<file path="config.mk">
export PLATFORM = asap7
export DESIGN_NAME = uart_byte_receiver
export DESIGN_NICKNAME = d
export VERILOG_FILES = /design/src/rtl/uart_byte_receiver.sv
export SDC_FILE = /design/constraint.sdc
export NUM_CORES = 1
export LEC_CHECK = 0
export ABC_AREA = 1
export BUFFER_PORTS_ARGS = -buffer_cell BUFx4_ASAP7_75t_R
export CORE_MARGIN = 1
export CORE_UTILIZATION = 50
export CORNER = BC
export CTS_CLUSTER_SIZE = 25
export DETAILED_ROUTE_END_ITERATION = 8
export GPL_TIMING_DRIVEN = 0
export PLACE_DENSITY = 0.66
export SETUP_SLACK_MARGIN = 20.0
export SYNTH_ARGS = -nofsm -noshare
export SYNTH_HDL_FRONTEND = slang
export SYNTH_SLANG_ARGS = --single-unit
</file>
<file path="constraint.sdc">
# times in ps, capacitances in fF
create_clock -name clk -period 260 [get_ports clk]
set_clock_uncertainty 15 [all_clocks]
set_input_delay 13 -clock clk [delete_from_list [all_inputs] [get_ports clk]]
set_output_delay 13 -clock clk [all_outputs]
set_load 3 [all_outputs]
</file>
<file path="src/rtl/uart_byte_receiver.sv">
// 8N1 UART receiver (8E1 when UART_RX_PARITY_EN is defined): 2-FF pin sync, mid-bit deframing,
// first-word-fall-through byte FIFO with valid/ready output; byte visible the cycle after the stop sample.
module uart_byte_receiver #(
  parameter int CLK_FREQ_HZ = 25000000,
  parameter int BAUD_RATE   = 115200,
  parameter int FIFO_DEPTH  = 4
) (
  input  logic       clk,
  input  logic       reset,
  input  logic       uart_rx,
  output logic [7:0] rx_data,
  output logic       rx_valid,
  input  logic       rx_ready,
  output logic       rx_busy,
  output logic       frame_err,
  output logic       overrun,
  output logic       parity_err
);

  localparam int CLKS_PER_BIT = CLK_FREQ_HZ / BAUD_RATE;
  localparam int HALF_BIT     = CLKS_PER_BIT / 2;
  localparam int TW           = $clog2(CLKS_PER_BIT + 1);
  localparam int AW           = $clog2(FIFO_DEPTH);
  localparam int CW           = AW + 1;

  typedef enum logic [2:0] {
    S_IDLE, S_START, S_DATA, S_PARITY, S_STOP, S_BREAK
  } state_t;

  state_t          r_state, w_next;
  logic            r_sync1, r_sync2;
  logic [TW-1:0]   r_tick;
  logic [2:0]      r_bit;
  logic [7:0]      r_shift;
  logic            r_frame_err, r_overrun, r_parity_err;

  logic [7:0]      r_mem [FIFO_DEPTH];
  logic [AW-1:0]   r_wr, r_rd;
  logic [CW-1:0]   r_count;

  logic            w_rxs, w_tick_done, w_sample_data;
  logic            w_push, w_frame_err, w_parity_err;
  logic            w_full, w_empty, w_pop, w_wr_en;

`ifdef UART_RX_PARITY_EN
  logic            r_par;
  logic            w_sample_par;
  logic            w_par_bad;
  assign w_par_bad = ^{r_shift, r_par};
`endif

  always_ff @(posedge clk or posedge reset) begin
    if (reset) begin
      r_sync1 <= 1'b1;
      r_sync2 <= 1'b1;
    end else begin
      r_sync1 <= uart_rx;
      r_sync2 <= r_sync1;
    end
  end

  assign w_rxs = r_sync2;

  // START samples at half a bit so every later sample lands mid-bit.
  assign w_tick_done = (r_state == S_START) ? (r_tick == TW'(HALF_BIT - 1))
                                            : (r_tick == TW'(CLKS_PER_BIT - 1));

  always_ff @(posedge clk or posedge reset) begin
    if (reset) r_state <= S_IDLE;
    else       r_state <= w_next;
  end

  always_comb begin
    w_next        = r_state;
    w_push        = 1'b0;
    w_frame_err   = 1'b0;
    w_parity_err  = 1'b0;
    w_sample_data = 1'b0;
`ifdef UART_RX_PARITY_EN
    w_sample_par  = 1'b0;
`endif
    case (r_state)
      S_IDLE: if (!w_rxs) w_next = S_START;
      S_START: if (w_tick_done) w_next = w_rxs ? S_IDLE : S_DATA;
      S_DATA: begin
        if (w_tick_done) begin
          w_sample_data = 1'b1;
`ifdef UART_RX_PARITY_EN
          if (r_bit == 3'd7) w_next = S_PARITY;
`else
          if (r_bit == 3'd7) w_next = S_STOP;
`endif
        end
      end
`ifdef UART_RX_PARITY_EN
      S_PARITY: begin
        if (w_tick_done) begin
          w_sample_par = 1'b1;
          w_next       = S_STOP;
        end
      end
`endif
      S_STOP: begin
        if (w_tick_done) begin
          if (!w_rxs) begin
            w_frame_err = 1'b1;
            w_next      = S_BREAK;
          end else begin
            w_next = S_IDLE;
`ifdef UART_RX_PARITY_EN
            if (w_par_bad) w_parity_err = 1'b1;
            else           w_push       = 1'b1;
`else
            w_push = 1'b1;
`endif
          end
        end
      end
      S_BREAK: if (w_rxs) w_next = S_IDLE;
      default: w_next = S_IDLE;
    endcase
  end

  always_ff @(posedge clk or posedge reset) begin
    if (reset) begin
      r_tick  <= '0;
      r_bit   <= '0;
      r_shift <= '0;
`ifdef UART_RX_PARITY_EN
      r_par   <= 1'b0;
`endif
    end else begin
      if (r_state == S_IDLE || r_state == S_BREAK || w_tick_done) r_tick <= '0;
      else                                                         r_tick <= r_tick + 1'b1;
      if (r_state == S_START)  r_bit <= '0;
      else if (w_sample_data)  r_bit <= r_bit + 1'b1;
      if (w_sample_data) r_shift <= {w_rxs, r_shift[7:1]};
`ifdef UART_RX_PARITY_EN
      if (w_sample_par) r_par <= w_rxs;
`endif
    end
  end

  assign w_full  = (r_count == CW'(FIFO_DEPTH));
  assign w_empty = (r_count == '0);
  assign w_pop   = !w_empty && rx_ready;
  // A pop in the same cycle frees the slot, so a full FIFO still accepts the byte.
  assign w_wr_en = w_push && (!w_full || w_pop);

  always_ff @(posedge clk) begin
    if (w_wr_en) r_mem[r_wr] <= r_shift;
  end

  always_ff @(posedge clk or posedge reset) begin
    if (reset) begin
      r_wr         <= '0;
      r_rd         <= '0;
      r_count      <= '0;
      r_frame_err  <= 1'b0;
      r_overrun    <= 1'b0;
      r_parity_err <= 1'b0;
    end else begin
      if (w_wr_en) r_wr <= r_wr + 1'b1;
      if (w_pop)   r_rd <= r_rd + 1'b1;
      case ({w_wr_en, w_pop})
        2'b10:   r_count <= r_count + 1'b1;
        2'b01:   r_count <= r_count - 1'b1;
        default: r_count <= r_count;
      endcase
      r_frame_err  <= w_frame_err;
      r_parity_err <= w_parity_err;
      r_overrun    <= w_push && w_full && !w_pop;
    end
  end

  assign rx_valid   = !w_empty;
  assign rx_data    = w_empty ? 8'h00 : r_mem[r_rd];
  assign rx_busy    = (r_state != S_IDLE);
  assign frame_err  = r_frame_err;
  assign overrun    = r_overrun;
  assign parity_err = r_parity_err;

endmodule

</file>
======== Word level (Yosys, flattened, before mapping) ========
Memory sizes are Yosys's and may differ from the RTL's.
Cells that the tools add are included.
word-level totals
  memories ................................ 1
  logic and storage cells ................. 75
  register bits ........................... 33
  output and inout port bits .............. 13
  bits in writable memories ............... 32
memory list
  name   depth  width  read ports  clocked after Yosys merged registers in  write ports  line  RTL
  r_mem  4      8      1           0                                        1            37    logic [7:0] r_mem [FIFO_DEPTH];
operators by class
  mux-type cells .......................... 25
  add/subtract/negate cells ............... 6
  reductions and logical operators ........ 16
  equal/unequal tests ..................... 16
operator list
  kind                   count
  $mux W3                9
  $mux W8                2
  $pmux W3 S5            1
  $eq A3 B3 Y1 const B   4
  $ne A2 B2 Y1 const B   6
  $mux W1                11
  $add A8 B1 Y8 const B  1
  $eq A8 B7 Y1 const B   1
  $eq A8 B8 Y1 const B   1
  $add A3 B1 Y3 const B  2
  $logic_not A3 Y1       2
  $pmux W3 S2            1
  $reduce_and A6 Y1      1
  $add A2 B1 Y2 const B  2
  $logic_and A1 B1 Y1    4
  $reduce_bool A2 Y1     2
  $eq A3 B1 Y1 const B   1
  $eq A3 B2 Y1 const B   1
  $logic_not A1 Y1       3
  $logic_or A1 B1 Y1     3
  $reduce_bool A3 Y1     1
  $sub A3 B1 Y3 const B  1
  $eq A2 B1 Y1 const B   1
  $eq A2 B2 Y1 const B   1
  $mux W2                1

======== Longest topological paths before layout ========
  depth in word-level cells ............... 7
  mapped depth ............................ 10
  gate-level depth less buffers ........... 10

======== Worst setup path before layout ========
No wires, ideal clock.
  kind .................................... reg2reg
  start point ............................. reg r_state[1]
  end point ............................... reg r_count[0]
  path buffers ............................ 0
  data arrival time ....................... 201.8 ps
  period minus slack after synthesis ...... 231.5 ps
  cell stages (with the launch flop) ...... 9
  path slack .............................. 28.5 ps
  path through ............................ DFFASRHQNx1 > NAND3x2 > NAND2x2 > NAND2x1 > NOR2x2 > AOI21x1 > INVx1 > NAND2x1 > XNOR2x2
between the ends
  cells in the longest elaborated chain, start to end .. 7
ends and longest elaborated chain
  what                                                      line  RTL
  start, declared                                           30    state_t r_state, w_next;
  start signal, assigned                                    70    else r_state <= w_next;
  $eq A3 B1 Y1                                              65    assign w_tick_done = (r_state == S_START) ? (r_tick == TW'(HALF_BIT - 1))
  $mux W1                                                   65
  $mux W1                                                   104   if (w_tick_done) begin
  $mux W1 *                                                 82    case (r_state)
  $logic_and A1 B1 Y1 *                                     148   assign w_wr_en = w_push && (!w_full || w_pop);
  $eq A2 B1 Y1 / $eq A2 B2 Y1 (equally long branches)       165   case ({w_wr_en, w_pop})
  $pmux W3 S2 / $reduce_bool A2 Y1 (equally long branches)  -
  end signal, assigned                                      166   2'b10: r_count <= r_count + 1'b1;
  end signal, assigned                                      167   2'b01: r_count <= r_count - 1'b1;
  end signal, assigned                                      168   default: r_count <= r_count;
  end, declared                                             39    logic [CW-1:0] r_count;
Mark *: on every way between the ends. The rest lies on a longest branch, timed or not.
A chain may end at the register's enable or synchronous reset.

======== Worst setup path in the final report ========
  start point ............................. reg r_state[2]
  end point ............................... reg r_bit[2]
between the ends
  cells in the longest elaborated chain, start to end .. 5
ends and longest elaborated chain
  what                                 line     RTL
  $eq A3 B1 Y1                         65, 135
  $mux W1                              65
  $mux W1                              86       if (w_tick_done) begin
  $mux W1                              82
  $reduce_bool A2 Y1 (no source line)  -
  end signal, assigned                 136      else if (w_sample_data) r_bit <= r_bit + 1'b1;
  end, declared                        33       logic [2:0] r_bit;
Parallel ways exist; a longest one is shown, timed or not.

==> results.toml <==
[routing]
drc = 0
drt_iter0_drc = 52
postRouteAntennaNets = 0
vias_per_cell = 6.179
drt-total-wl_um = 783
via_count = 3071
routedWlPerCell_um = 1.575
first_pass_iters = 4

[power]
powerDensity_nw_per_um2 = 17860
power_mw = 1.012
power_leakage_nw = 33.97
ir_drop_uv = 7969

[logic_synthesis]
ys.flop_type = "DFFASRHQNx1"
synth_top_area_share_pct = 26.06
synth_seq_cells = 65
postSynth.asyncResetShare_pct = 50.77
syn_inst = 342
ys_warn_count = 1
synth.yosys.seq_area_share_pct = 45.50
ys_types = 27
synth_top_area_cell = "DFFASRHQNx1"
synth.most_common_cell = "AO21x1"
avgSynthCellArea_um2 = 0.1403
synthTopCellsByArea = "DFFASRHQNx1 (26%), DFFHQNx1 (19%), AO21x1 (15%)"
synth_commonest_cells = "AO21x1 (80), OAI21x1 (43), INVx1 (34), DFFASRHQNx1 (33), DFFHQNx1 (32)"
syn-cell-area_um2 = 48.00

[floorplan]
ios = 17
rows = 35
die-area_um2 = 139.2
core_area_um2 = 91.85
fp.dieW_um = 11.80
initial_core_util_pct = 52.25
die_h_um = 11.80

[setup_path]
crit_path_max_fanout = 5
cp.buffers_inverters = 1
cp_top_family = "simple AND/OR/NAND/NOR gates"
critPathLaunchType = "flop"
path_cells = "NAND3x2 -> AOI21x1 -> BUFx3 -> NOR2x2 -> NAND2x1 -> OR3x1 -> AND2x2 -> NOR2x1"
cp_slowest_cell = "DFFASRHQNx1"
required_ps = 279
crit-reg2reg-launch = "r_state[2]$_DFFE_PP0P_"
crit_start = "r_state[2]$_DFFE_PP0P_"
worst_path_largest_cell_delay_ps = 57
end_kind = "flop"
worstPathArrival_ps = 252
path_class = "reg2reg"

[outcome]
status = "complete, no violations"

[global_routing]
grt_max_degree = 34
grt_pass1_vias = 2960
grt_remaining_overflow = 0
grt_pass1_wl_mm = 1.368
grt_usage_pct = 7.666

[placement]
numPortBuffers = 15
placed_cell_area_um2 = 52.97
dpl.hpwl_um = 575.7
routabilityCongestion = 0.5314
dpl_worst_slack_ps = 14.21

[cells_and_area]
fin_nets = 426
finalInstanceArea_um2 = 56.66
diodes = 0
layout-drive-gt1-share_pct = 25.53
fillers = 504
syn2layout_area_growth_pct = 18.04

[timing]
drv_slew = 0
rsz0062_at_grt = "true"
timing.fmax_ghz = 4.283
fin_tns_setup_ps = 0
whs_ps = 1.070
finalHoldViolCount = 0
period_minus_slack_ps = 233.5
slew_headroom_pct = 33.61
tightestPinTransition_ps = 212.4
setup_ws_ps = 26.53
fin_crit_sh_pct = 89.79
finalSetupViolCount = 0

[clock_network]
cts_buffer_depth = 2
clock_latency_ps = 46
cts-root-buf = "BUFx2"
cts_tree = "done"
cts_made_buffers = 9
clk_pin_slew_worst_paths_ps = 24
cts_sinks = 65
htreeDepth = 3

[worst_hold_path]
worstHoldPathType = "in2async"

[run]
maxCapViolCount = 0
[final cells by class]
cell class | count | area [um2] | share of cell area, %
multi-input combinational | 221 | 22.91 | 40.43
inverter | 36 | 1.677 | 2.959
clock buffer | 13 | 1.196 | 2.110
buffer | 19 | 1.925 | 3.397
tap | 70 | 2.041 | 3.603
clock inverter | 3 | 0.1895 | 0.3345
timing repair buffer | 36 | 3.397 | 5.996
tie | 34 | 1.487 | 2.625
sequential | 65 | 21.84 | 38.55
[logic make-up after synthesis]
group | synth area share (%)
buffers and inverters | 7.139
AOI/OAI and AO/OA | 28.55
DFF | 45.50
other | 0.1823
and+or+nand+nor | 16.28
xor gates and xnor gates | 2.339
[flip-flops by register name (all words and copies together), names as in the netlist]
| signal | count |
|---|---|
| r_mem | 32 |
| r_shift | 8 |
| r_tick | 8 |
| r_bit | 3 |
| r_count | 3 |
| r_state | 3 |
| r_rd | 2 |
| r_wr | 2 |
| frame_err | 1 |
| overrun | 1 |
| r_sync1 | 1 |
| r_sync2 | 1 |
[cells in the final DEF (no fill, tap or decap), types with 2 or more instances in the layout]
master,count
DFFASRHQNx1,33
AO21x1,80
NAND2x2,7
AND2x2,10
AND3x1,12
OR2x2,2
OA21x2,4
NAND3x2,2
NOR2x2,2
NOR2x1,19
BUFx2,28
INVx1,33
AOI21x1,11
BUFx8,2
INVx3,5
BUFx3,16
TIEHIx1,33
OAI21x1,43
BUFx6f,3
NAND2x1,14
BUFx4f,2
XOR2x2,6
DFFHQNx1,32
OR3x1,3
BUFx4,15
NOR3x1,3
BUFx12f,2
[metrics by stage]
stage,utilization [%],cells
after global placement,57.67,459
after CTS,60.79,491
after detailed placement,57.67,459
after global routing,61.68,497
after floorplan,-,374
final,61.68,497
[worst paths after layout]
check | endpoint | slack, ps | cells after the start
min in group clk | r_rd[0]$_DFFE_PP0P_ | 3 | 5
setup / recovery | r_bit[2]$_DFFE_PP0P_ | 27 | 8
setup reg to reg | r_bit[2]$_DFFE_PP0P_ | 27 | 8
hold reg to reg | r_sync2$_DFF_PP1_ | 17 | 1
max in group asynchronous | r_sync1$_DFF_PP1_ | 149 | 2
hold / removal | r_rd[1]$_DFFE_PP0P_ | 1 | 2
[timing repair]
| item | 4_1_cts | 5_1_grt |
|---|---|---|
| pin swaps | 1 | 3 |
| gates cloned | 1 | 0 |
| gates resized for setup | 4 | 7 |
| hold endpoints to repair | 4 | 0 |
| setup buffers | 9 | 6 |
| hold buffers | 6 | 0 |
| setup endpoints to repair | 39 | 50 |
[power breakdown]
group / leakage, nW / total, mW / switching, mW / internal (mW)
clock network: 0.940 / 0.236 / 0.136 / 0.0992
logic: 25.5 / 0.429 / 0.209 / 0.220
registers: 7.49 / 0.347 / 0.0122 / 0.335
[metal layers]
layer / share of wire, % / wire length [um] / GRT usage, % / vias to the layer above
M1: - / - / - / 1256
M2: 39 / 307 / 16.53 / 1708
M3: 53 / 413 / 16.31 / 86
M4: 5.4 / 42 / 1.744 / 21
M5: 2.7 / 21 / 2.768 / 0
M6: 0 / 0 / 0 / 0
M7: 0 / 0 / 0 / -
(Power assumes the default switching activity.)
